This design was run with modified .lib files in place of the original ASAP7 PDK's. Gate delays, capacitances and power were changed (see the excerpt below), so these are not the results of the original ASAP7. The PDK's .lef, .gds and wire RC files are unchanged.

## config.mk

```make
export PLATFORM = asap7
export DESIGN_NAME = inv_fa_sample_ctrl
export DESIGN_NICKNAME = d
export VERILOG_FILES = /design/src/rtl/inv_fa_sample_ctrl.sv
export SDC_FILE = /design/constraint.sdc
export NUM_CORES = 1
export LEC_CHECK = 0
export BUFFER_PORTS_ARGS = -buffer_cell BUFx4_ASAP7_75t_R
export CORE_AREA = 3 3 16.4 16.6
export CORNER = TC
export CTS_CLUSTER_DIAMETER = 10
export CTS_CLUSTER_SIZE = 30
export DETAILED_ROUTE_END_ITERATION = 6
export DIE_AREA = 0 0 19.4 19.6
export PLACE_DENSITY = 0.87
export SYNTH_ARGS = -nofsm -noshare
export SYNTH_HDL_FRONTEND = slang
export SYNTH_SLANG_ARGS = --single-unit
export TC_NLDM_LIB_FILES = /design/modified/asap7sc7p5t_AO_RVT_TT_nldm_211120.lib /design/modified/asap7sc7p5t_INVBUF_RVT_TT_nldm_220122.lib /design/modified/asap7sc7p5t_OA_RVT_TT_nldm_211120.lib /design/modified/asap7sc7p5t_SIMPLE_RVT_TT_nldm_211120.lib /design/modified/asap7sc7p5t_SEQ_RVT_TT_nldm_220123.lib
export TNS_END_PERCENT = 20
```

## constraint.sdc

```tcl
# times in ps, capacitances in fF
create_clock -name clk -period 660 [get_ports clk]
set_input_delay 33 -clock clk [delete_from_list [all_inputs] [get_ports clk]]
set_output_delay 33 -clock clk [all_outputs]
set_load 5 [all_outputs]
```

## src/rtl/inv_fa_sample_ctrl.sv

```systemverilog
// -----------------------------------------------------------------------------
// inv_fa_sample_ctrl
//
// Sequencing controller for a single invertible full-adder p-bit network
// (a, b, cin, s, cout). For every operation it:
//   1. captures the mode, the operand/clamp bits and the update-mode request,
//   2. holds the adder network in reset for one LOAD cycle with the clamps
//      already applied,
//   3. anneals the network by stepping I_0 from I0_START up to I0_END,
//   4. counts the ones seen on each p-bit over an N_SAMPLES-cycle window,
//   5. publishes the per-bit counts plus a strict-majority vote and pulses done.
//
// This block is the only driver of the adder's I_0, clamp, update_mode and
// reset inputs. Every output comes straight from a flop.
//
// Ports
//   clk          in   clock
//   reset        in   synchronous active-high reset
//   start        in   single-cycle operation request, honoured only in IDLE
//   abort        in   return to IDLE from any busy state, no done pulse
//   mode         in   00 forward, 01 inverse, 10 subtract, 11 free-run
//   op_bits      in   clamp values {cout, s, cin, b, a}
//   upd_mode_in  in   update-sequencer mode request
//   p_bits       in   adder p-bit outputs {cout, s, cin, b, a}
//   fa_reset     out  reset to the adder network
//   I_0          out  inverse temperature to the adder
//   update_mode  out  update-sequencer mode, valid from LOAD through DONE
//   *_clamp      out  per-bit clamp control, bit1 = enable, bit0 = value
//   busy         out  high in every state except IDLE
//   done         out  one-cycle pulse when counts/result are valid
//   counts       out  per-bit ones-counts {cout, s, cin, b, a}, a in the LSBs
//   result       out  majority vote per bit, same order as p_bits
// -----------------------------------------------------------------------------
module inv_fa_sample_ctrl #(
    parameter int unsigned N_SAMPLES      = 1024,
    parameter int unsigned CNT_W          = 16,
    parameter logic [3:0]  I0_START       = 4'd1,
    parameter logic [3:0]  I0_END         = 4'd8,
    parameter int unsigned I0_STEP_CYCLES = 64
) (
    input  logic               clk,
    input  logic               reset,
    input  logic               start,
    input  logic               abort,
    input  logic [1:0]         mode,
    input  logic [4:0]         op_bits,
    input  logic               upd_mode_in,
    input  logic [4:0]         p_bits,
    output logic               fa_reset,
    output logic [3:0]         I_0,
    output logic               update_mode,
    output logic [1:0]         a_clamp,
    output logic [1:0]         b_clamp,
    output logic [1:0]         cin_clamp,
    output logic [1:0]         s_clamp,
    output logic [1:0]         cout_clamp,
    output logic               busy,
    output logic               done,
    output logic [5*CNT_W-1:0] counts,
    output logic [4:0]         result
);

    // Bit positions inside op_bits / p_bits / counts / result.
    localparam int unsigned BIT_A    = 0;
    localparam int unsigned BIT_B    = 1;
    localparam int unsigned BIT_CIN  = 2;
    localparam int unsigned BIT_S    = 3;
    localparam int unsigned BIT_COUT = 4;

    // Step counter only needs to reach I0_STEP_CYCLES-1; keep it at least 1 bit
    // wide so the no-anneal configuration still elaborates cleanly.
    localparam int unsigned STEP_W = (I0_STEP_CYCLES > 1) ? $clog2(I0_STEP_CYCLES) : 1;
    localparam logic [STEP_W-1:0] STEP_LAST =
        STEP_W'((I0_STEP_CYCLES > 0) ? (I0_STEP_CYCLES - 1) : 0);
    localparam logic [CNT_W-1:0]  SAMPLE_LAST = CNT_W'(N_SAMPLES - 1);
    // Majority threshold compared against 2*count, hence one extra bit.
    localparam logic [CNT_W:0]    MAJ_LIMIT   = (CNT_W + 1)'(N_SAMPLES);

    typedef enum logic [2:0] {
        ST_IDLE,
        ST_LOAD,
        ST_ANNEAL,
        ST_SAMPLE,
        ST_DONE
    } state_e;

    typedef enum logic [1:0] {
        MODE_FWD  = 2'b00,
        MODE_INV  = 2'b01,
        MODE_SUB  = 2'b10,
        MODE_FREE = 2'b11
    } mode_e;

    typedef logic [4:0][1:0]       clamp_t;
    typedef logic [4:0][CNT_W-1:0] count_t;

    // Which bits are pinned for each mode; a pinned bit is driven {1, op_bit},
    // a free bit is left at 2'b00 so the network can settle it.
    function automatic clamp_t clamp_map(input logic [1:0] m, input logic [4:0] op);
        logic [4:0] en;
        clamp_t     cl;
        case (mode_e'(m))
            MODE_FWD:  en = (5'b1 << BIT_A) | (5'b1 << BIT_B) | (5'b1 << BIT_CIN);
            MODE_INV:  en = (5'b1 << BIT_S) | (5'b1 << BIT_COUT);
            MODE_SUB:  en = (5'b1 << BIT_A) | (5'b1 << BIT_S) | (5'b1 << BIT_CIN);
            MODE_FREE: en = 5'b00000;
            default:   en = 5'b00000;
        endcase
        for (int i = 0; i < 5; i++) begin
            cl[i] = en[i] ? {1'b1, op[i]} : 2'b00;
        end
        return cl;
    endfunction

    state_e            state_q;
    clamp_t            clamp_q;
    logic [3:0]        i0_q;
    logic              fa_reset_q;
    logic              update_mode_q;
    logic              busy_q;
    logic              done_q;
    count_t            counts_q;
    logic [4:0]        result_q;
    logic [STEP_W-1:0] step_q;
    logic [CNT_W-1:0]  sample_q;

    count_t            counts_d;
    logic [4:0]        result_d;

    // Counts after the current sample edge and the vote they would produce.
    // The vote is only latched on the last sample edge, so it always sees the
    // complete window including that final sample.
    // NOTE: every always_comb output gets an assignment on every path; here the
    // loop covers all five bits unconditionally, so no latch can be inferred.
    always_comb begin
        for (int i = 0; i < 5; i++) begin
            counts_d[i] = counts_q[i] + CNT_W'(p_bits[i]);
            // Strict majority: 2*count > N_SAMPLES, so a tie votes 0.
            result_d[i] = ({counts_d[i], 1'b0} > MAJ_LIMIT);
        end
    end

    // Single-process FSM: state and every output flop are updated together so
    // the outputs line up exactly with the state they describe.
    // NOTE: sequential state uses non-blocking assignments only, so every flop
    // samples the pre-edge value of every other flop regardless of statement
    // order; later assignments in the same edge simply override earlier ones.
    // NOTE: the five counters are ordinary flops, not a memory, so clearing them
    // in reset is cheap and gives a defined counts output from power-up.
    always_ff @(posedge clk) begin
        if (reset) begin
            state_q       <= ST_IDLE;
            clamp_q       <= '0;
            i0_q          <= '0;
            fa_reset_q    <= 1'b1;
            update_mode_q <= 1'b0;
            busy_q        <= 1'b0;
            done_q        <= 1'b0;
            counts_q      <= '0;
            result_q      <= '0;
            step_q        <= '0;
            sample_q      <= '0;
        end else if (abort && (state_q != ST_IDLE)) begin
            // Abort drops the operation on the spot: partial counts and the
            // previous result are left untouched, and no done is produced.
            state_q       <= ST_IDLE;
            clamp_q       <= '0;
            i0_q          <= '0;
            fa_reset_q    <= 1'b1;
            update_mode_q <= 1'b0;
            busy_q        <= 1'b0;
            done_q        <= 1'b0;
        end else begin
            done_q <= 1'b0;
            unique case (state_q)
                ST_IDLE: begin
                    // abort in IDLE has nothing to cancel but still swallows
                    // a coincident start.
                    if (start && !abort) begin
                        state_q       <= ST_LOAD;
                        clamp_q       <= clamp_map(mode, op_bits);
                        update_mode_q <= upd_mode_in;
                        i0_q          <= I0_START;
                        fa_reset_q    <= 1'b1;
                        busy_q        <= 1'b1;
                        counts_q      <= '0;
                    end
                end

                ST_LOAD: begin
                    fa_reset_q <= 1'b0;
                    step_q     <= '0;
                    sample_q   <= '0;
                    if (I0_STEP_CYCLES == 0) begin
                        state_q <= ST_SAMPLE;
                        i0_q    <= I0_END;
                    end else begin
                        state_q <= ST_ANNEAL;
                    end
                end

                ST_ANNEAL: begin
                    // Each I_0 value, I0_END included, is held for exactly
                    // I0_STEP_CYCLES cycles before moving on.
                    if (step_q == STEP_LAST) begin
                        step_q <= '0;
                        if (i0_q == I0_END) begin
                            state_q <= ST_SAMPLE;
                        end else begin
                            i0_q <= i0_q + 4'd1;
                        end
                    end else begin
                        step_q <= step_q + STEP_W'(1);
                    end
                end

                ST_SAMPLE: begin
                    counts_q <= counts_d;
                    if (sample_q == SAMPLE_LAST) begin
                        state_q    <= ST_DONE;
                        result_q   <= result_d;
                        done_q     <= 1'b1;
                        i0_q       <= '0;
                        clamp_q    <= '0;
                        fa_reset_q <= 1'b1;
                    end else begin
                        sample_q <= sample_q + CNT_W'(1);
                    end
                end

                ST_DONE: begin
                    state_q       <= ST_IDLE;
                    busy_q        <= 1'b0;
                    update_mode_q <= 1'b0;
                end

                default: begin
                    state_q <= ST_IDLE;
                end
            endcase
        end
    end

    assign fa_reset    = fa_reset_q;
    assign I_0         = i0_q;
    assign update_mode = update_mode_q;
    assign a_clamp     = clamp_q[BIT_A];
    assign b_clamp     = clamp_q[BIT_B];
    assign cin_clamp   = clamp_q[BIT_CIN];
    assign s_clamp     = clamp_q[BIT_S];
    assign cout_clamp  = clamp_q[BIT_COUT];
    assign busy        = busy_q;
    assign done        = done_q;
    assign counts      = counts_q;
    assign result      = result_q;

endmodule

```

## asap7_excerpts/config.mk

```make
# From asap7/config.mk (excerpt)
# The design's config.mk overrides what is set with ?=.
export DONT_USE_CELLS          = *x1p*_ASAP7* *xp*_ASAP7*
export DONT_USE_CELLS          += SDF* ICG*
export IO_PLACER_H             ?= M4
export IO_PLACER_V             ?= M5
export PLACE_DENSITY ?= 0.60
export MIN_ROUTING_LAYER       ?= M2
export MIN_CLK_ROUTING_LAYER   ?= M4
export MAX_ROUTING_LAYER       ?= M7
```

## asap7_excerpts/tech.lef

```lef
# From asap7/lef/asap7_tech_1x_201209.lef (excerpt)
LAYER M2
  TYPE ROUTING ;
  DIRECTION HORIZONTAL ;
  WIDTH 0.018 ;
  PITCH 0.045 0.036 ;
END M2
LAYER M3
  TYPE ROUTING ;
  DIRECTION VERTICAL ;
  PITCH 0.036 ;
  WIDTH 0.018 ;
END M3
LAYER M4
  TYPE ROUTING ;
  DIRECTION HORIZONTAL ;
  PITCH 0.048 ;
  WIDTH 0.024 ;
END M4
LAYER M5
  TYPE ROUTING ;
  DIRECTION VERTICAL ;
  PITCH 0.048 ;
  WIDTH 0.024 ;
END M5
LAYER M6
  TYPE ROUTING ;
  DIRECTION HORIZONTAL ;
  PITCH 0.064 ;
  WIDTH 0.032 ;
END M6
LAYER M7
  TYPE ROUTING ;
  DIRECTION VERTICAL ;
  PITCH 0.064 ;
  WIDTH 0.032 ;
  TYPE ROUTING ;
  DIRECTION VERTICAL ;
END M7
# From asap7/lef/asap7sc7p5t_28_R_1x_220121a.lef (excerpt)
SITE asap7sc7p5t
  CLASS CORE ;
  SIZE 0.054 BY 0.270 ;
END asap7sc7p5t
```

## asap7_excerpts/setRC.tcl

```tcl
# From asap7/setRC.tcl (excerpt)
# kohm/um and fF/um, for estimates until the routed wires are extracted.
set_layer_rc -layer M2 -resistance 4.62311E-02 -capacitance 1.84542E-01
set_layer_rc -layer M3 -resistance 3.63251E-02 -capacitance 1.53955E-01
set_layer_rc -layer M4 -resistance 2.03083E-02 -capacitance 1.89434E-01
set_layer_rc -layer M5 -resistance 1.93005E-02 -capacitance 1.71593E-01
set_layer_rc -layer M6 -resistance 1.18619E-02 -capacitance 1.76146E-01
set_layer_rc -layer M7 -resistance 1.25311E-02 -capacitance 1.47030E-01
set_wire_rc -signal -resistance 3.23151E-02 -capacitance 1.73323E-01
set_wire_rc -clock -resistance 5.13971E-02 -capacitance 1.44549E-01
```

## asap7_excerpts/modified/cells.lib

```liberty
/* modified .lib (not the original values) */
/* An excerpt, not the whole library; the values are the modified ones that the flow read. Cells:
   for some kinds of gate, the type with the most instances after synthesis (run 1). It also covers
   part of the worst setup path after layout (run 1). Some of that path's arcs have their delay
   table, with only the index points near the path's slews and loads. Where several tables fit an
   arc's edges, the slowest sets its delay; tables that set no delay on this path are left out. The
   other tables are samples, cut to their first index points. Units and nominal conditions, the same
   in each file, are given once. Other cells, attributes and tables are omitted. */
/* /design/modified/asap7sc7p5t_AO_RVT_TT_nldm_211120.lib (modified) */
library (asap7sc7p5t_AO_RVT_TT_nldm_211120) {
  delay_model : table_lookup;
  capacitive_load_unit (1,ff);
  leakage_power_unit : "1pW";
  time_unit : "1ps";
  voltage_unit : "1V";
  input_threshold_pct_fall : 50;
  input_threshold_pct_rise : 50;
  nom_voltage : 0.7;
  output_threshold_pct_fall : 50;
  output_threshold_pct_rise : 50;
  slew_lower_threshold_pct_fall : 10;
  slew_lower_threshold_pct_rise : 10;
  slew_upper_threshold_pct_fall : 90;
  slew_upper_threshold_pct_rise : 90;
  lu_table_template (delay_template_7x7_x1) {
    variable_1 : input_net_transition;
    variable_2 : total_output_net_capacitance;
  }
  power_lut_template (power_template_7x7_x1) {
    variable_1 : input_transition_time;
    variable_2 : total_output_net_capacitance;
  }
  cell (AO21x1_ASAP7_75t_R) {
    area : 0.08748;
    leakage_power () {
      value : 165.013;
    }
    pin (Y) {
      direction : output;
      function : "(A1 * A2) + (B)";
      internal_power () {
        related_pin : "B";
        when : "(!A1 * !A2)";
        rise_power (power_template_7x7_x1) {
          index_1 ("5, 10, 20");
          index_2 ("0.72, 1.44, 2.88");
          values ( \
            "0.131394, 0.136664, 0.140979", \
            "0.125986, 0.130958, 0.135431", \
            "0.120687, 0.124878, 0.130523" \
          );
        }
      }
    }
    pin (A1) {
      direction : input;
      capacitance : 0.67835;
    }
    pin (A2) {
      direction : input;
      capacitance : 0.695424;
    }
    pin (B) {
      direction : input;
      capacitance : 0.696299;
    }
  }
  cell (AO33x2_ASAP7_75t_R) {
    area : 0.1458;
    pin (Y) {
      direction : output;
      function : "(A1 * A2 * A3) + (B1 * B2 * B3)";
      timing () {
        related_pin : "A3";
        timing_sense : positive_unate;
        timing_type : combinational;
        when : "(A1 * A2 * B1 * B2 * !B3)";
        cell_fall (delay_template_7x7_x1) {
          index_1 ("5, 10, 20");
          index_2 ("1.44, 2.88");
          values ( \
            "46.9298, 51.7045", \
            "48.5706, 53.3401", \
            "51.6103, 56.3858" \
          );
        }
      }
    }
    pin (A1) {
      direction : input;
      capacitance : 0.601078;
    }
    pin (A2) {
      direction : input;
      capacitance : 0.523339;
    }
    pin (A3) {
      direction : input;
      capacitance : 0.563841;
    }
    pin (B1) {
      direction : input;
      capacitance : 0.641044;
    }
    pin (B2) {
      direction : input;
      capacitance : 0.570823;
    }
    pin (B3) {
      direction : input;
      capacitance : 0.596621;
    }
  }
}
/* /design/modified/asap7sc7p5t_INVBUF_RVT_TT_nldm_220122.lib (modified) */
library (asap7sc7p5t_INVBUF_RVT_TT_nldm_211120) {
  lu_table_template (delay_template_7x7_x1) {
    variable_1 : input_net_transition;
    variable_2 : total_output_net_capacitance;
  }
  cell (BUFx2_ASAP7_75t_R) {
    area : 0.0729;
    leakage_power () {
      value : 272.852;
    }
    pin (Y) {
      direction : output;
      function : "A";
    }
    pin (A) {
      direction : input;
      capacitance : 0.475508;
    }
  }
  cell (BUFx3_ASAP7_75t_R) {
    area : 0.08748;
    pin (Y) {
      direction : output;
      function : "A";
      timing () {
        related_pin : "A";
        timing_sense : positive_unate;
        timing_type : combinational;
        cell_fall (delay_template_7x7_x1) {
          index_1 ("80, 160");
          index_2 ("5.76, 11.52, 23.04, 46.08");
          values ( \
            "39.9217, 46.294, 57.9683, 80.9803", \
            "51.3344, 57.9529, 69.8106, 92.8547" \
          );
        }
      }
    }
    pin (A) {
      direction : input;
      capacitance : 0.560335;
    }
  }
  cell (INVx1_ASAP7_75t_R) {
    area : 0.04374;
    leakage_power () {
      value : 127.897;
    }
    pin (Y) {
      direction : output;
      function : "!A";
      timing () {
        related_pin : "A";
        timing_sense : negative_unate;
        timing_type : combinational;
        cell_rise (delay_template_7x7_x1) {
          index_1 ("40, 80");
          index_2 ("2.88, 5.76, 11.52");
          values ( \
            "33.0362, 46.7554, 73.1402", \
            "45.3266, 63.5539, 91.2052" \
          );
        }
      }
    }
    pin (A) {
      direction : input;
      capacitance : 0.613729;
    }
  }
}
/* /design/modified/asap7sc7p5t_OA_RVT_TT_nldm_211120.lib (modified) */
library (asap7sc7p5t_OA_RVT_TT_nldm_211120) {
  lu_table_template (delay_template_7x7_x1) {
    variable_1 : input_net_transition;
    variable_2 : total_output_net_capacitance;
  }
  cell (OA21x2_ASAP7_75t_R) {
    area : 0.10206;
    leakage_power () {
      value : 375.204;
    }
    pin (Y) {
      direction : output;
      function : "(A1 * B) + (A2 * B)";
      timing () {
        related_pin : "A1";
        timing_sense : positive_unate;
        timing_type : combinational;
        cell_rise (delay_template_7x7_x1) {
          index_1 ("5, 10");
          index_2 ("1.44, 2.88");
          values ( \
            "14.3037, 16.8046", \
            "15.3351, 17.8343" \
          );
        }
      }
    }
    pin (A1) {
      direction : input;
      capacitance : 0.554684;
    }
    pin (A2) {
      direction : input;
      capacitance : 0.584891;
    }
    pin (B) {
      direction : input;
      capacitance : 0.572654;
    }
  }
}
/* /design/modified/asap7sc7p5t_SIMPLE_RVT_TT_nldm_211120.lib (modified) */
library (asap7sc7p5t_SIMPLE_RVT_TT_nldm_211120) {
  lu_table_template (delay_template_7x7_x1) {
    variable_1 : input_net_transition;
    variable_2 : total_output_net_capacitance;
  }
  power_lut_template (power_template_7x7_x1) {
    variable_1 : input_transition_time;
    variable_2 : total_output_net_capacitance;
  }
  cell (AND2x2_ASAP7_75t_R) {
    area : 0.08748;
    leakage_power () {
      value : 269.615;
    }
    pin (Y) {
      direction : output;
      function : "(A * B)";
    }
    pin (A) {
      direction : input;
      capacitance : 0.483326;
    }
    pin (B) {
      direction : input;
      capacitance : 0.526322;
    }
  }
  cell (AND4x1_ASAP7_75t_R) {
    area : 0.10206;
    pin (Y) {
      direction : output;
      function : "(A * B * C * D)";
      timing () {
        related_pin : "B";
        timing_sense : positive_unate;
        timing_type : combinational;
        cell_rise (delay_template_7x7_x1) {
          index_1 ("40, 80, 160");
          index_2 ("11.52, 23.04");
          values ( \
            "55.9062, 86.8918", \
            "60.8736, 91.8578", \
            "67.3689, 98.685" \
          );
        }
      }
    }
    pin (A) {
      direction : input;
      capacitance : 0.59462;
    }
    pin (B) {
      direction : input;
      capacitance : 0.552521;
    }
    pin (C) {
      direction : input;
      capacitance : 0.549304;
    }
    pin (D) {
      direction : input;
      capacitance : 0.567779;
    }
  }
  cell (NAND2x1_ASAP7_75t_R) {
    area : 0.08748;
    leakage_power () {
      value : 149.626;
    }
    pin (Y) {
      direction : output;
      function : "(!A) + (!B)";
      timing () {
        related_pin : "A";
        timing_sense : negative_unate;
        timing_type : combinational;
        cell_rise (delay_template_7x7_x1) {
          index_1 ("5, 10, 20");
          index_2 ("0.72, 1.44, 2.88");
          values ( \
            "9.13185, 11.7403, 16.8281", \
            "10.6414, 13.3355, 18.4063", \
            "13.8606, 16.504, 21.6375" \
          );
        }
      }
    }
    pin (A) {
      direction : input;
      capacitance : 1.27734;
    }
    pin (B) {
      direction : input;
      capacitance : 1.27753;
    }
  }
  cell (NOR2x1_ASAP7_75t_R) {
    area : 0.08748;
    leakage_power () {
      value : 147.713;
    }
    pin (Y) {
      direction : output;
      function : "(!A * !B)";
      timing () {
        related_pin : "B";
        timing_sense : negative_unate;
        timing_type : combinational;
        cell_fall (delay_template_7x7_x1) {
          index_1 ("40, 80, 160");
          index_2 ("11.52, 23.04");
          values ( \
            "46.8081, 78.6341", \
            "59.2592, 90.9874", \
            "79.9836, 115.569" \
          );
        }
      }
    }
    pin (A) {
      direction : input;
      capacitance : 1.21165;
    }
    pin (B) {
      direction : input;
      capacitance : 1.23079;
    }
  }
  cell (OR3x1_ASAP7_75t_R) {
    area : 0.08748;
    leakage_power () {
      value : 184.731;
    }
    pin (Y) {
      direction : output;
      function : "(A) + (B) + (C)";
      timing () {
        related_pin : "A";
        timing_sense : positive_unate;
        timing_type : combinational;
        cell_rise (delay_template_7x7_x1) {
          index_1 ("5, 10");
          index_2 ("0.72, 1.44");
          values ( \
            "15.1674, 18.6561", \
            "17.0777, 20.5598" \
          );
        }
      }
      internal_power () {
        related_pin : "C";
        rise_power (power_template_7x7_x1) {
          index_1 ("5, 10");
          index_2 ("0.72, 1.44, 2.88");
          values ( \
            "0.159387, 0.166056, 0.17181", \
            "0.153511, 0.160055, 0.166853" \
          );
        }
      }
    }
    pin (A) {
      direction : input;
      capacitance : 0.597424;
    }
    pin (B) {
      direction : input;
      capacitance : 0.558593;
    }
    pin (C) {
      direction : input;
      capacitance : 0.558881;
    }
  }
  cell (XNOR2x2_ASAP7_75t_R) {
    area : 0.16038;
    leakage_power () {
      value : 607.9;
    }
    pin (Y) {
      direction : output;
      function : "(A * B) + (!A * !B)";
      timing () {
        related_pin : "A";
        timing_sense : positive_unate;
        timing_type : combinational;
        when : "B";
        cell_rise (delay_template_7x7_x1) {
          index_1 ("5, 10");
          index_2 ("1.44, 2.88, 5.76");
          values ( \
            "21.8972, 25.5927, 31.939", \
            "23.0518, 26.7467, 33.0943" \
          );
        }
      }
    }
    pin (A) {
      direction : input;
      capacitance : 1.07965;
    }
    pin (B) {
      direction : input;
      capacitance : 1.04379;
    }
  }
}
/* /design/modified/asap7sc7p5t_SEQ_RVT_TT_nldm_220123.lib (modified) */
library (asap7sc7p5t_SEQ_RVT_TT_nldm_220123) {
  lu_table_template (delay_template_7x7) {
    variable_1 : input_net_transition;
    variable_2 : total_output_net_capacitance;
  }
  power_lut_template (passive_power_template_7x1) {
    variable_1 : input_transition_time;
  }
  cell (DFFHQNx1_ASAP7_75t_R) {
    area : 0.2916;
    leakage_power () {
      value : 319.334;
    }
    pin (QN) {
      direction : output;
      function : "IQN";
      timing () {
        related_pin : "CLK";
        timing_sense : non_unate;
        timing_type : rising_edge;
        cell_fall (delay_template_7x7) {
          index_1 ("5, 10, 20");
          index_2 ("5.76, 11.52");
          values ( \
            "58.5244, 75.4423", \
            "59.95, 76.8638", \
            "62.635, 79.5546" \
          );
        }
      }
    }
    pin (CLK) {
      direction : input;
      capacitance : 0.574431;
      internal_power () {
        when : "(!D * !QN)";
        fall_power (passive_power_template_7x1) {
          index_1 ("5, 10");
          values ( \
            "0.80911, 0.804271" \
          );
        }
      }
    }
    pin (D) {
      direction : input;
      capacitance : 0.676175;
    }
    ff (IQN,IQNN) {
      clocked_on : "CLK";
      next_state : "!D";
    }
  }
}
```

# results with the modified .lib
# Use of the excerpt's cells after synthesis (run 1)
[synth_cell_usage]
columns = ["lib_cell", "count", "total_area_um2"]
rows = [
  ["INVx1", 132, 5.774],
  ["DFFHQNx1", 127, 37.033],
  ["AO21x1", 81, 7.086],
  ["BUFx2", 78, 5.686],
  ["OR3x1", 77, 6.736],
  ["OA21x2", 44, 4.491],
  ["AND2x2", 37, 3.237],
  ["NAND2x1", 37, 3.237],
  ["AND4x1", 24, 2.449],
  ["NOR2x1", 20, 1.750],
  ["XNOR2x2", 8, 1.283],
  ["BUFx3", 5, 0.437],
  ["AO33x2", 2, 0.292],
  ["types not in the excerpt (22)", 279, 31.697],
  ["total", 951, 111.187],
]

# Slew, load and delay along the final worst setup path (run 1)
# With extracted wires. A load is pins plus wire; the timer also models wire resistance, so a delay can differ from the table's value at that load.
[layout_launch]
path_type = "register -> register"
launch_clock_arrival_ps = 74.6
[layout_path_arcs]
columns = ["lib_cell", "pins", "edge_in_out", "input_wire_delay_ps", "input_transition_ps", "fanout", "load_fF", "cell_delay_ps"]
rows = [
  ["DFFHQNx1", "CLK->QN", "rise->fall", 0.0, 14.2, 10, 6.88, 64.0],
  ["INVx1", "A->Y", "fall->rise", 0.7, 51.4, 6, 4.83, 46.5],
  ["AND4x1", "B->Y", "rise->rise", 0.3, 63.0, 19, 19.30, 76.8],
  ["NOR2x1", "B->Y", "rise->fall", 3.9, 127.5, 19, 17.02, 84.9],
  ["BUFx3", "A->Y", "fall->fall", 1.2, 123.8, 21, 18.28, 58.2],
  ["AO21x1", "B->Y", "fall->fall", 1.7, 47.5, 1, 0.60, 33.1],
  ["AO33x2", "A3->Y", "fall->fall", 0.0, 12.2, 1, 0.74, 46.9],
]
[layout_path_end]
arrival_time_ps = 493.0
required_time_ps = 727.9
slack_ps = 234.9

# results with the modified .lib
==> run_summary.xml, run 1 <==
<?xml version="1.0" encoding="UTF-8"?>
<metrics>
  <group name="status">
    <metric name="status" unit="">finished clean</metric>
  </group>
  <group name="power">
    <metric name="power.leakage" unit="uW">0.2388</metric>
    <metric name="power.ir.vdd_worst" unit="V">0.001958</metric>
    <metric name="cellPowerDensity" unit="mW/mm^2">4978</metric>
  </group>
  <group name="floorplanning">
    <metric name="coreArea" unit="um^2">176.5</metric>
    <metric name="fp.dieArea" unit="um^2">380.2</metric>
    <metric name="boundaryPins" unit="">120</metric>
    <metric name="die_h" unit="um">19.60</metric>
    <metric name="num_rows" unit="">49</metric>
    <metric name="die_w" unit="um">19.40</metric>
    <metric name="initial_core_util" unit="%">63.01</metric>
  </group>
  <group name="timing">
    <metric name="finClkSkew" unit="ps">4.846</metric>
    <metric name="rsz_0062_raised_after_global_routing" unit="">false</metric>
    <metric name="post_layout_worst_setup_margin" unit="ps">234.9</metric>
    <metric name="worst_pin_slew" unit="ps">208.6</metric>
    <metric name="max_freq" unit="MHz">2352</metric>
    <metric name="fin_setup_tns" unit="ps">0</metric>
    <metric name="relSlewSlack" unit="%">34.80</metric>
    <metric name="timing.final.crit_share" unit="%">64.41</metric>
    <metric name="final.min_clock_period" unit="ps">425.1</metric>
    <metric name="timing.hold.ws" unit="ps">5.326</metric>
    <metric name="timing_hold_violations_final" unit="">0</metric>
    <metric name="final-max-slew-violation-count" unit="">0</metric>
    <metric name="setup_viol" unit="">0</metric>
  </group>
  <group name="grt">
    <metric name="peak_usage_layer_in_the_global_routing_report" unit="">M2</metric>
    <metric name="number_of_global_route_vias_before_repair" unit="">7643</metric>
    <metric name="first_pass_grt_wire_length" unit="um">3789</metric>
    <metric name="grt_remaining_overflow" unit="">0</metric>
    <metric name="maximum_number_of_pins_on_one_net_before_global_route_repair" unit="">67</metric>
    <metric name="grt_util_m4" unit="%">3.973</metric>
    <metric name="grt.m3_usage" unit="%">14.53</metric>
    <metric name="m2_usage" unit="%">16.11</metric>
    <metric name="gr_usage_total" unit="%">7.494</metric>
  </group>
  <group name="critical_path">
    <metric name="critical_path_fanout_max" unit="">21</metric>
    <metric name="worst_setup_path_endpoint" unit="">counts[12]$_SDFFE_PP0P_</metric>
    <metric name="cp_num_cells" unit="">6</metric>
    <metric name="timing_worst_setup_path_type" unit="">reg -&gt; reg</metric>
    <metric name="worst-r2r-cell-count" unit="">6</metric>
    <metric name="startpoint_class_of_the_critical_path" unit="">flop</metric>
    <metric name="critical_path.n_buffers_inverters" unit="">2</metric>
    <metric name="path_delay_family" unit="">simple AND/OR/NAND/NOR gates</metric>
    <metric name="worst_path_largest_cell_delay" unit="ps">85</metric>
    <metric name="crit_path_cell_chain" unit="">INVx1 &gt; AND4x1 &gt; NOR2x1 &gt; BUFx3 &gt; AO21x1 &gt; AO33x2</metric>
    <metric name="critical_path.reg2reg.startpoint" unit="">state_q[0]$_SDFFE_PP0P_</metric>
    <metric name="max_stage_delay_cell_worst_path" unit="">NOR2x1_ASAP7_75t_R</metric>
    <metric name="timing.critical_path.to_type" unit="">flop</metric>
    <metric name="critPathLaunch" unit="">state_q[0]$_SDFFE_PP0P_</metric>
    <metric name="r2r_slack" unit="ps">235</metric>
    <metric name="arrival" unit="ps">493</metric>
    <metric name="rr_endpoint" unit="">counts[12]$_SDFFE_PP0P_</metric>
    <metric name="cp.required" unit="ps">728</metric>
  </group>
  <group name="clocking">
    <metric name="clockBufferDepth" unit="">2</metric>
    <metric name="post_cts_resized" unit="">0</metric>
    <metric name="cts_tree" unit="">done</metric>
    <metric name="cts_post_setup_buffers_inserted" unit="">0</metric>
    <metric name="number_of_buffers_added_by_the_clock_tree_synthesis_step" unit="">17</metric>
    <metric name="cts-root-buf" unit="">BUFx4_ASAP7_75t_R</metric>
    <metric name="clkSinkCount" unit="">127</metric>
    <metric name="cts_htree_levels" unit="">4</metric>
    <metric name="path_clk_slew" unit="ps">14</metric>
    <metric name="cts_hold_buf" unit="">6</metric>
    <metric name="worstSkewPairLatency" unit="ps">75</metric>
  </group>
  <group name="worst_hold_path">
    <metric name="hold_path_depth" unit="">3</metric>
    <metric name="hold_class" unit="">in -&gt; reg</metric>
  </group>
  <group name="yosys">
    <metric name="synth.top_cell.area_share" unit="%">33.31</metric>
    <metric name="synthCells" unit="">951</metric>
    <metric name="synth.ff_latch_count" unit="">127</metric>
    <metric name="ys_top_cells_by_area" unit="">DFFHQNx1_ASAP7_75t_R, AOI21x1_ASAP7_75t_R, AO21x1_ASAP7_75t_R</metric>
    <metric name="post_synthesis_instance_area" unit="um^2">111.2</metric>
    <metric name="synth_top_flop_cell" unit="">DFFHQNx1_ASAP7_75t_R</metric>
    <metric name="yosysMostFrequentCell" unit="">INVx1_ASAP7_75t_R</metric>
    <metric name="synth_cell_types" unit="">35</metric>
    <metric name="post_synth_most_frequent_cells" unit="">INVx1_ASAP7_75t_R, DFFHQNx1_ASAP7_75t_R, AO21x1_ASAP7_75t_R</metric>
    <metric name="synth-async-reset-ratio" unit="%">0</metric>
    <metric name="synth_fp_nets" unit="">968</metric>
    <metric name="post_synthesis_cell_type_with_the_largest_combined_area" unit="">DFFHQNx1_ASAP7_75t_R</metric>
    <metric name="syn_avg_cell_area" unit="um^2">0.1169</metric>
    <metric name="ys_seq_area_share" unit="%">33.31</metric>
    <metric name="synth-warning-count" unit="">1</metric>
  </group>
  <group name="final_layout">
    <metric name="area_delta_synth_final" unit="%">12.79</metric>
    <metric name="design.final.nets" unit="">1035</metric>
    <metric name="final_layout_size_suffix_gt1_share" unit="%">29.97</metric>
    <metric name="antenna_cells_inserted" unit="">0</metric>
  </group>
  <group name="routing">
    <metric name="vias" unit="">8607</metric>
    <metric name="wirelength_per_cell" unit="um">2.153</metric>
    <metric name="detail_route.wirelength" unit="um">2431</metric>
    <metric name="drt_iter0_markers" unit="">269</metric>
    <metric name="antenna_left" unit="">0</metric>
    <metric name="drtPass1Iterations" unit="">4</metric>
    <metric name="avgViaCountPerCell" unit="">7.624</metric>
    <metric name="final_routed_drc_violation_total" unit="">0</metric>
  </group>
  <group name="job">
    <metric name="drv.max_cap_violation_count" unit="">0</metric>
  </group>
  <group name="place">
    <metric name="routabilityCongestion" unit="">0.5741</metric>
    <metric name="detailedPlace.worstSlack" unit="ps">241.3</metric>
    <metric name="post-dp-hpwl" unit="um">1768</metric>
    <metric name="numPortBuffers" unit="">119</metric>
  </group>
</metrics>
## flip-flops by register name (all words and copies together), names as in the netlist
register	count
counts	80
sample_q	16
step_q	6
result	5
I_0	4
state_q	3
a_clamp	2
b_clamp	2
cout_clamp	2
s_clamp	2
busy	1
cin_clamp	1
done	1
fa_reset	1
update_mode	1
## per-stage QoR
stage          instance area, um^2  instances  power, uW  utilization (%)
3_3_place_gp                 120.2       1088      390.6            68.09
5_1_grt                      125.4       1129      634.7            71.07
4_1_cts                      125.2       1126      626.2            70.94
6_report                     125.4       1129      624.3            71.07
2_1_floorplan                111.2        951      383.6                -
3_5_place_dp                 120.2       1088      390.8            68.09
## worst min-delay path, delay by kind of cell
| kind | cells | cell delay (ps) |
|---|---|---|
| buf+inv | 1 | 20 |
| simple gates | 1 | 13 |
| compound gates | 1 | 25 |
## kinds of logic after synthesis
family	count (synthesis)	synth area share [%]
and+or+nand+nor	314	26.44
AOI/OAI and AO/OA	277	26.99
buffers and inverters	218	11.09
xor gates and xnor gates	15	2.177
DFF	127	33.31
## layer usage
metal / routed length (um) / part of all wire (%) / vias to the layer above
M1: - / - / 3414
M2: 890 / 37 / 4589
M3: 1155 / 48 / 527
M4: 317 / 13 / 77
M5: 66 / 2.7 / 0
M6: 0 / 0 / 0
M7: 0 / 0 / -
## area by class of cell
class,instances,area [um^2]
fill,900,51.06
inverter,132,5.774
timing repair buffer,134,13.33
clock inverter,14,1.108
clock buffer,18,3.485
sequential,127,37.03
multi-input combinational,606,61.82
tap,98,2.858
## cell usage in the layout (no fill, tap or decap), types with 9 or more instances in the layout
cell type / netlist / layout
OR2x2_ASAP7_75t_R: 21 / 21
DFFHQNx1_ASAP7_75t_R: 127 / 127
AO32x1_ASAP7_75t_R: 9 / 9
OR3x1_ASAP7_75t_R: 77 / 77
BUFx10_ASAP7_75t_R: 0 / 16
NAND2x1_ASAP7_75t_R: 37 / 37
AOI21x1_ASAP7_75t_R: 64 / 64
AND3x1_ASAP7_75t_R: 27 / 27
NOR2x1_ASAP7_75t_R: 20 / 20
AND4x1_ASAP7_75t_R: 24 / 24
OR4x1_ASAP7_75t_R: 55 / 55
INVx1_ASAP7_75t_R: 132 / 132
AND2x2_ASAP7_75t_R: 37 / 37
OAI21x1_ASAP7_75t_R: 43 / 43
OA21x2_ASAP7_75t_R: 44 / 44
BUFx4_ASAP7_75t_R: 0 / 120
AO21x1_ASAP7_75t_R: 81 / 81
OA211x2_ASAP7_75t_R: 21 / 21
BUFx2_ASAP7_75t_R: 78 / 9
## worst min-delay path by stage
stage	from	endpoint	slack, ps
floorplan	upd_mode_in	update_mode$_SDFFE_PP0P_	46
global placement	sample_q[4]$_SDFFE_PP0P_	sample_q[4]$_SDFFE_PP0P_	49
detailed placement	sample_q[4]$_SDFFE_PP0P_	sample_q[4]$_SDFFE_PP0P_	49
CTS	op_bits[3]	s_clamp[0]$_SDFFE_PP0P_	0.09
global route	op_bits[1]	b_clamp[0]$_SDFFE_PP0P_	1
finish	op_bits[1]	b_clamp[0]$_SDFFE_PP0P_	5
## power breakdown
group	leakage, uW	switching (uW)	total (uW)	internal, uW
logic	0.187	29.8	52.5	22.5
registers	0.0386	2.23	330	328
clock network	0.0134	107	242	135
(Power assumes the default switching activity.)
==> run 2, diff against run 1 <==
--- a/config.mk
+++ b/config.mk
@@ -5,14 +5,15 @@
 export SDC_FILE = /design/constraint.sdc
 export NUM_CORES = 1
 export LEC_CHECK = 0
+export ABC_AREA = 1
 export BUFFER_PORTS_ARGS = -buffer_cell BUFx4_ASAP7_75t_R
-export CORE_AREA = 3 3 16.4 16.6
+export CORE_AREA = 3 3 18.1 18.3
 export CORNER = TC
 export CTS_CLUSTER_DIAMETER = 10
 export CTS_CLUSTER_SIZE = 30
 export DETAILED_ROUTE_END_ITERATION = 6
-export DIE_AREA = 0 0 19.4 19.6
-export PLACE_DENSITY = 0.87
+export DIE_AREA = 0 0 21.1 21.3
+export PLACE_DENSITY = 0.78
 export SYNTH_ARGS = -nofsm -noshare
 export SYNTH_HDL_FRONTEND = slang
 export SYNTH_SLANG_ARGS = --single-unit
==> constraint.sdc (replaced) <==
# times in ps, capacitances in fF
create_clock -name clk -period 350 [get_ports clk]
set_input_delay 17.5 -clock clk [delete_from_list [all_inputs] [get_ports clk]]
set_output_delay 17.5 -clock clk [all_outputs]
set_load 5 [all_outputs]
# results with the modified .lib
==> run_summary.xml, run 2 <==
<?xml version="1.0" encoding="UTF-8"?>
<metrics>
  <group name="timing">
    <metric name="final.min_clock_period" unit="ps">300.7</metric>
    <metric name="fin_setup_tns" unit="ps">0</metric>
    <metric name="setup_viol" unit="">0</metric>
    <metric name="max_freq" unit="MHz">3326</metric>
    <metric name="timing.final.crit_share" unit="%">85.91</metric>
    <metric name="relSlewSlack" unit="%">59.01</metric>
    <metric name="worst_pin_slew" unit="ps">131.2</metric>
    <metric name="rsz_0062_raised_after_global_routing" unit="">false</metric>
    <metric name="timing_hold_violations_final" unit="">0</metric>
    <metric name="finClkSkew" unit="ps">5.083</metric>
    <metric name="final-max-slew-violation-count" unit="">0</metric>
  </group>
  <group name="power">
    <metric name="internal-power" unit="uW">1070</metric>
    <metric name="combPwrFrac" unit="%">25.9</metric>
    <metric name="pwr-share-clk" unit="%">30.6</metric>
    <metric name="power.share.switching" unit="%">30.28</metric>
    <metric name="pwr-share-seq" unit="%">43.6</metric>
    <metric name="power.leakage" unit="uW">0.2805</metric>
    <metric name="cellPowerDensity" unit="mW/mm^2">11180</metric>
    <metric name="power.ir.vdd_worst" unit="V">0.004648</metric>
    <metric name="total_switching_power" unit="uW">464.7</metric>
  </group>
  <group name="clocking">
    <metric name="number_of_buffers_added_by_the_clock_tree_synthesis_step" unit="">17</metric>
    <metric name="cts_tree" unit="">done</metric>
    <metric name="clkSinkCount" unit="">127</metric>
    <metric name="cts-root-buf" unit="">BUFx4_ASAP7_75t_R</metric>
    <metric name="cts_htree_levels" unit="">4</metric>
    <metric name="cts_post_setup_buffers_inserted" unit="">0</metric>
    <metric name="worstSkewPairLatency" unit="ps">74</metric>
    <metric name="clockBufferDepth" unit="">2</metric>
    <metric name="path_clk_slew" unit="ps">15</metric>
  </group>
  <group name="final_layout">
    <metric name="final_cell_mix" unit="">AND2x2_ASAP7_75t_R, INVx1_ASAP7_75t_R, DFFHQNx1_ASAP7_75t_R</metric>
    <metric name="area_taken_by_multi_input_logic_gates" unit="um^2">70.09</metric>
    <metric name="num-fill-cells" unit="">1236</metric>
    <metric name="post-route-util" unit="%">61.35</metric>
    <metric name="antenna_cells_inserted" unit="">0</metric>
    <metric name="design.final.nets" unit="">1152</metric>
    <metric name="layout.cells.most_common" unit="">AND2x2_ASAP7_75t_R</metric>
    <metric name="seqCellArea" unit="um^2">37.03</metric>
    <metric name="final_layout_size_suffix_gt1_share" unit="%">40.16</metric>
    <metric name="area_delta_synth_final" unit="%">15.47</metric>
    <metric name="largest_register_ff_count" unit="">80</metric>
  </group>
  <group name="yosys">
    <metric name="yosysMostFrequentCell" unit="">AND2x2_ASAP7_75t_R</metric>
    <metric name="post_synth_most_frequent_cells" unit="">AND2x2_ASAP7_75t_R, INVx1_ASAP7_75t_R, DFFHQNx1_ASAP7_75t_R</metric>
    <metric name="synth.top_cell.area_share" unit="%">31.15</metric>
    <metric name="synth.ff_latch_count" unit="">127</metric>
    <metric name="synth-async-reset-ratio" unit="%">0</metric>
    <metric name="post_synth_and_or_nand_nor_area_fraction" unit="%">32.98</metric>
    <metric name="ys_seq_area_share" unit="%">31.15</metric>
    <metric name="synth_top_flop_cell" unit="">DFFHQNx1_ASAP7_75t_R</metric>
    <metric name="ys_top_cells_by_area" unit="">DFFHQNx1_ASAP7_75t_R, AND2x2_ASAP7_75t_R, NOR2x1_ASAP7_75t_R</metric>
    <metric name="post_synthesis_instance_area" unit="um^2">118.9</metric>
    <metric name="post_synthesis_cell_type_with_the_largest_combined_area" unit="">DFFHQNx1_ASAP7_75t_R</metric>
    <metric name="main_combinational_cell_family_by_area_after_synthesis" unit="">simple AND/OR/NAND/NOR gates</metric>
    <metric name="post_synth_xor_area_fraction" unit="%">3.913</metric>
    <metric name="synth-warning-count" unit="">1</metric>
    <metric name="synth-compound-area-share" unit="%">22.07</metric>
    <metric name="yosys.area_share.adder" unit="%">0</metric>
    <metric name="syn_avg_cell_area" unit="um^2">0.1169</metric>
    <metric name="synth_cell_types" unit="">39</metric>
    <metric name="synth_fp_nets" unit="">1034</metric>
    <metric name="synthCells" unit="">1017</metric>
  </group>
  <group name="critical_path">
    <metric name="timing.critical_path.to_type" unit="">flop</metric>
    <metric name="cp.required" unit="ps">419</metric>
    <metric name="path_delay_family" unit="">simple AND/OR/NAND/NOR gates</metric>
    <metric name="timing_worst_setup_path_type" unit="">reg -&gt; reg</metric>
    <metric name="worst_path_largest_cell_delay" unit="ps">63</metric>
    <metric name="critical_path.n_buffers_inverters" unit="">1</metric>
    <metric name="cp_common_cell" unit="">AND3x1_ASAP7_75t_R</metric>
    <metric name="critical_path_fanout_max" unit="">35</metric>
    <metric name="arrival" unit="ps">369</metric>
    <metric name="startpoint_class_of_the_critical_path" unit="">flop</metric>
    <metric name="crit_path_cell_chain" unit="">AND3x1 &gt; AND3x1 &gt; NOR2x2 &gt; BUFx3 &gt; AO32x1 &gt; AND2x2</metric>
    <metric name="max_stage_delay_cell_worst_path" unit="">AO32x1_ASAP7_75t_R</metric>
  </group>
  <group name="place">
    <metric name="numPortBuffers" unit="">119</metric>
    <metric name="routabilityCongestion" unit="">0.5384</metric>
    <metric name="post-dp-hpwl" unit="um">1916</metric>
  </group>
  <group name="floorplanning">
    <metric name="boundaryPins" unit="">120</metric>
    <metric name="die_h" unit="um">21.30</metric>
    <metric name="die_w" unit="um">21.10</metric>
    <metric name="coreArea" unit="um^2">223.7</metric>
    <metric name="fp.dieArea" unit="um^2">449.4</metric>
    <metric name="num_rows" unit="">55</metric>
    <metric name="initial_core_util" unit="%">53.13</metric>
  </group>
  <group name="routing">
    <metric name="final_routed_drc_violation_total" unit="">0</metric>
    <metric name="wirelength_per_cell" unit="um">1.977</metric>
    <metric name="detail_route.wirelength" unit="um">2487</metric>
    <metric name="antenna_left" unit="">0</metric>
    <metric name="drtPass1Iterations" unit="">4</metric>
    <metric name="avgViaCountPerCell" unit="">6.789</metric>
    <metric name="vias" unit="">8541</metric>
    <metric name="drt_iter0_markers" unit="">191</metric>
  </group>
  <group name="grt">
    <metric name="gr_usage_total" unit="%">6.604</metric>
    <metric name="maximum_number_of_pins_on_one_net_before_global_route_repair" unit="">55</metric>
    <metric name="grt_remaining_overflow" unit="">0</metric>
    <metric name="number_of_global_route_vias_before_repair" unit="">7767</metric>
    <metric name="first_pass_grt_wire_length" unit="um">3907</metric>
  </group>
  <group name="job">
    <metric name="drv.max_cap_violation_count" unit="">0</metric>
  </group>
  <group name="worst_hold_path">
    <metric name="hold_class" unit="">in -&gt; reg</metric>
  </group>
  <group name="status">
    <metric name="status" unit="">finished clean</metric>
  </group>
</metrics>
-- run 2: cell count changes after synthesis, moves of 16 or more --
cell                 previous run  this run
AND4x1_ASAP7_75t_R             24         8
OAI22x1_ASAP7_75t_R             0        35
AND3x1_ASAP7_75t_R             27        71
XOR2x2_ASAP7_75t_R              6        27
AND2x2_ASAP7_75t_R             37       143
AOI21x1_ASAP7_75t_R            64        19
AO21x1_ASAP7_75t_R             81        17
BUFx2_ASAP7_75t_R              78        28
INVx2_ASAP7_75t_R               0        20
OR3x1_ASAP7_75t_R              77        25
OR2x2_ASAP7_75t_R              21         0
OR4x1_ASAP7_75t_R              55         0
NOR2x1_ASAP7_75t_R             20        99
OAI21x1_ASAP7_75t_R            43        59
-- run 2: path summary, 6_finish.rpt --
check / startpoint / end / slack, ps / cells after the start
max: state_q[0]$_SDFFE_PP0P_ / counts[48]$_SDFFE_PP0P_ / 49 / 6
min: p_bits[2] / counts[32]$_SDFFE_PP0P_ / 5 / 4
max reg2reg: state_q[0]$_SDFFE_PP0P_ / counts[48]$_SDFFE_PP0P_ / 49 / 6
min reg2reg: step_q[1]$_SDFFE_PP0P_ / step_q[1]$_SDFFE_PP0P_ / 51 / 2
-- run 2: cells by family after synthesis --
group | count (synthesis)
flops | 127
compound gates | 223
simple gates | 427
xor+xnor | 29
buf+inv | 211
-- run 2: per-stage QoR --
step / hold slack [ps] / power (uW) / setup WS, ps / instances / area [um^2]
4_1_cts: 1.708 / 1542 / 63.93 / 1258 / 137.3
2_1_floorplan: 35.98 / 1039 / 115.0 / 1017 / 118.9
3_5_place_dp: 50.22 / 1084 / 71.11 / 1210 / 131.3
6_report: 5.233 / 1535 / 49.33 / 1258 / 137.3
3_3_place_gp: 50.03 / 1083 / 74.25 / 1210 / 131.3
5_1_grt: 0.8815 / 1572 / 40.92 / 1258 / 137.3
-- run 2: metal layers --
layer  vias to the layer above  global-route usage [%]  routed length, um
M2                        4541                   13.88                937
M7                           -                       0                  0
M1                        3528                       -                  -
M3                         388                   13.34               1207
M6                           0                       0                  0
M5                           0                   1.590                 64
M4                          84                   3.242                278
-- run 2: cell type report --
class,instances,share of cell area [%]
Clock buffer,17,2.454
Clock inverter,15,1.009
Inverter,164,5.630
Multi-Input combinational cell,679,51.06
Sequential cell,127,26.98
Tap cell,110,2.337
Timing Repair Buffer,146,10.53
-- run 2: timing repair --
action / 4_1_cts / 5_1_grt
gates resized for setup: 0 / 0
endpoints found under the hold margin: 27 / 0
hold buffers: 16 / 0
-- run 2: power groups by stage --
stage,combinational [uW],sequential [uW],clock [uW]
after floorplan,353,686,0
after global placement,395,687,0
after detailed placement,396,688,0
after CTS,400,669,473
after global routing,416,668,488
final,397,669,469
-- run 2: tightest hold or removal path: cells and delay by family --
kind                   cells  cell delay [ps]
buffers and inverters      1               19
XOR/XNOR                   1               24
AO/OA/AOI/OAI              2               27
==> run 3, diff against run 2 <==
--- a/config.mk
+++ b/config.mk
@@ -14,6 +14,8 @@
 export DETAILED_ROUTE_END_ITERATION = 6
 export DIE_AREA = 0 0 21.1 21.3
 export PLACE_DENSITY = 0.78
+export REMOVE_ABC_BUFFERS = 1
+export SKIP_LAST_GASP = 1
 export SYNTH_ARGS = -nofsm -noshare
 export SYNTH_HDL_FRONTEND = slang
 export SYNTH_SLANG_ARGS = --single-unit
==> constraint.sdc (replaced) <==
# times in ps, capacitances in fF
create_clock -name clk -period 260 [get_ports clk]
set_input_delay 13 -clock clk [delete_from_list [all_inputs] [get_ports clk]]
set_output_delay 13 -clock clk [all_outputs]
set_load 5 [all_outputs]
# results with the modified .lib
==> run_summary.xml, run 3 (synthesized netlist as in run 2, its figures left out) <==
<?xml version="1.0" encoding="UTF-8"?>
<metrics>
  <group name="critical_path">
    <metric name="timing.critical_path.to_type" unit="">flop</metric>
    <metric name="arrival" unit="ps">314</metric>
    <metric name="critical_path.reg2reg.startpoint" unit="">state_q[0]$_SDFFE_PP0P_</metric>
    <metric name="startpoint_class_of_the_critical_path" unit="">flop</metric>
    <metric name="timing_worst_setup_path_type" unit="">reg -&gt; reg</metric>
    <metric name="worst_setup_path_endpoint" unit="">I_0[2]$_SDFFE_PP0P_</metric>
    <metric name="worst-r2r-cell-count" unit="">9</metric>
    <metric name="cp.required" unit="ps">323</metric>
    <metric name="critPathLaunch" unit="">state_q[0]$_SDFFE_PP0P_</metric>
    <metric name="critical_path_fanout_max" unit="">9</metric>
    <metric name="rr_endpoint" unit="">I_0[2]$_SDFFE_PP0P_</metric>
    <metric name="r2r_slack" unit="ps">9</metric>
  </group>
  <group name="final_layout">
    <metric name="final_cell_mix" unit="">AND2x2_ASAP7_75t_R, INVx1_ASAP7_75t_R, DFFHQNx1_ASAP7_75t_R</metric>
    <metric name="design.final.nets" unit="">1178</metric>
    <metric name="area_delta_synth_final" unit="%">17.53</metric>
    <metric name="antenna_cells_inserted" unit="">0</metric>
    <metric name="layout.cells.non_filler" unit="">1283</metric>
    <metric name="largest_register_ff_count" unit="">80</metric>
    <metric name="final_layout_size_suffix_gt1_share" unit="%">41.43</metric>
    <metric name="layout.cells.most_common" unit="">AND2x2_ASAP7_75t_R</metric>
  </group>
  <group name="routing">
    <metric name="drtPass1Iterations" unit="">4</metric>
    <metric name="wirelength_per_cell" unit="um">2.017</metric>
    <metric name="antenna_left" unit="">0</metric>
    <metric name="drt_iter0_markers" unit="">138</metric>
    <metric name="avgViaCountPerCell" unit="">6.855</metric>
    <metric name="detail_route.wirelength" unit="um">2588</metric>
    <metric name="vias" unit="">8795</metric>
    <metric name="final_routed_drc_violation_total" unit="">0</metric>
  </group>
  <group name="power">
    <metric name="power.leakage" unit="uW">0.2906</metric>
    <metric name="power.ir.vdd_worst" unit="V">0.005972</metric>
    <metric name="cellPowerDensity" unit="mW/mm^2">15060</metric>
  </group>
  <group name="clocking">
    <metric name="post_cts_resized" unit="">0</metric>
    <metric name="cts_tree" unit="">done</metric>
    <metric name="clkSinkCount" unit="">127</metric>
    <metric name="cts-root-buf" unit="">BUFx4_ASAP7_75t_R</metric>
    <metric name="cts_htree_levels" unit="">4</metric>
    <metric name="worstSkewPairLatency" unit="ps">76</metric>
    <metric name="clockBufferDepth" unit="">2</metric>
    <metric name="number_of_buffers_added_by_the_clock_tree_synthesis_step" unit="">17</metric>
    <metric name="path_clk_slew" unit="ps">15</metric>
  </group>
  <group name="place">
    <metric name="detailedPlace.worstSlack" unit="ps">9.059</metric>
    <metric name="numPortBuffers" unit="">119</metric>
    <metric name="dpl.cell_count" unit="">1231</metric>
    <metric name="routabilityCongestion" unit="">0.5509</metric>
    <metric name="post-dp-hpwl" unit="um">2017</metric>
  </group>
  <group name="timing">
    <metric name="timing.final.crit_share" unit="%">96.65</metric>
    <metric name="timing_hold_violations_final" unit="">0</metric>
    <metric name="worst_pin_slew" unit="ps">105.4</metric>
    <metric name="final-max-slew-violation-count" unit="">0</metric>
    <metric name="finClkSkew" unit="ps">6.277</metric>
    <metric name="max_freq" unit="MHz">3980</metric>
    <metric name="post_layout_worst_setup_margin" unit="ps">8.719</metric>
    <metric name="setup_viol" unit="">0</metric>
    <metric name="final.min_clock_period" unit="ps">251.3</metric>
    <metric name="rsz_0062_raised_after_global_routing" unit="">false</metric>
    <metric name="relSlewSlack" unit="%">67.07</metric>
    <metric name="fin_setup_tns" unit="ps">0</metric>
  </group>
  <group name="worst_hold_path">
    <metric name="holdCritStartpoint" unit="">op_bits[0]</metric>
    <metric name="hold_class" unit="">in -&gt; reg</metric>
  </group>
  <group name="job">
    <metric name="drv.max_cap_violation_count" unit="">0</metric>
  </group>
  <group name="floorplanning">
    <metric name="boundaryPins" unit="">120</metric>
    <metric name="die_h" unit="um">21.30</metric>
    <metric name="initial_core_util" unit="%">53.13</metric>
    <metric name="fp.dieArea" unit="um^2">449.4</metric>
    <metric name="num_rows" unit="">55</metric>
    <metric name="coreArea" unit="um^2">223.7</metric>
    <metric name="die_w" unit="um">21.10</metric>
  </group>
  <group name="grt">
    <metric name="grt_remaining_overflow" unit="">0</metric>
    <metric name="maximum_number_of_pins_on_one_net_before_global_route_repair" unit="">48</metric>
    <metric name="gr_usage_total" unit="%">6.862</metric>
    <metric name="first_pass_grt_wire_length" unit="um">4077</metric>
    <metric name="number_of_global_route_vias_before_repair" unit="">8030</metric>
  </group>
  <group name="status">
    <metric name="status" unit="">finished clean</metric>
  </group>
</metrics>
run 3: changes by cell type in the layout (fill, tap and decap cells not counted), moves of 3 or more:
cell                before  now
BUFx2_ASAP7_75t_R       16   19
BUFx3_ASAP7_75t_R        8   24
INVx3_ASAP7_75t_R        4   10
BUFx6f_ASAP7_75t_R       3   10
INVx5_ASAP7_75t_R        5    2
run 3: report_power, final:
part / internal (uW) / leakage, uW / switching (uW) / total [uW]
Combinational: 257 / 0.238 / 327 / 584
Clock: 343 / 0.0134 / 278 / 621
Sequential: 878 / 0.0387 / 20.8 / 899
run 3: per-stage QoR:
| step | instance area (um^2) | power (uW) | hold WS (ps) | utilization, % |
|---|---|---|---|---|
| floorplan | 114.8 | 1349 | 10.41 | - |
| global placement | 133.6 | 1491 | 48.55 | 59.71 |
| detailed placement | 133.6 | 1494 | 49.07 | 59.71 |
| CTS | 139.5 | 2104 | 1.381 | 62.37 |
| global route | 139.7 | 2149 | 0.7159 | 62.44 |
| finish | 139.7 | 2103 | 4.660 | 62.44 |
run 3: metal layers:
layer / wire length (um) / GRT usage, % / share of wire, % / vias up
M1: - / - / - / 3579
M2: 1008 / 14.91 / 39 / 4693
M3: 1216 / 13.63 / 47 / 426
M4: 272 / 2.988 / 11 / 95
M5: 90 / 1.782 / 3.5 / 2
M6: 0 / 0 / 0 / 0
M7: 0 / 0 / 0 / -
run 3: cell type report:
type	instances	area (um^2)
fill	1207	84.02
multi-input combinational	679	70.09
sequential	127	37.03
timing repair buffer	172	17.09
inverter	164	7.727
clock buffer	18	3.485
tap	110	3.208
clock inverter	13	1.079
run 3: what timing repair did:
action | in CTS | in global routing
hold buffers | 19 | 0
endpoints found under the hold margin | 19 | 0
setup buffers | 0 | 2
endpoints found under the setup margin | 0 | 9
run 3: worst min-delay path by stage:
stage,cells after the start,end,slack [ps]
final,5,a_clamp[0]$_SDFFE_PP0P_,5
after global routing,5,a_clamp[0]$_SDFFE_PP0P_,0.7
after CTS,5,cout_clamp[0]$_SDFFE_PP0P_,1
after detailed placement,2,counts[8]$_SDFFE_PP0P_,49
after global placement,2,counts[8]$_SDFFE_PP0P_,49
after floorplan,1,counts[12]$_SDFFE_PP0P_,10
run 3: critical path, cell delays in order, from the launching register on:
cell and delay, ps:
DFFHQNx1_ASAP7_75t_R 54, INVx4_ASAP7_75t_R 21, OR3x1_ASAP7_75t_R 24, BUFx6f_ASAP7_75t_R 24, INVx8_ASAP7_75t_R 12, NAND2x2_ASAP7_75t_R 12
AND2x4_ASAP7_75t_R 16, AND3x1_ASAP7_75t_R 39, AND2x2_ASAP7_75t_R 21, OA21x2_ASAP7_75t_R 13
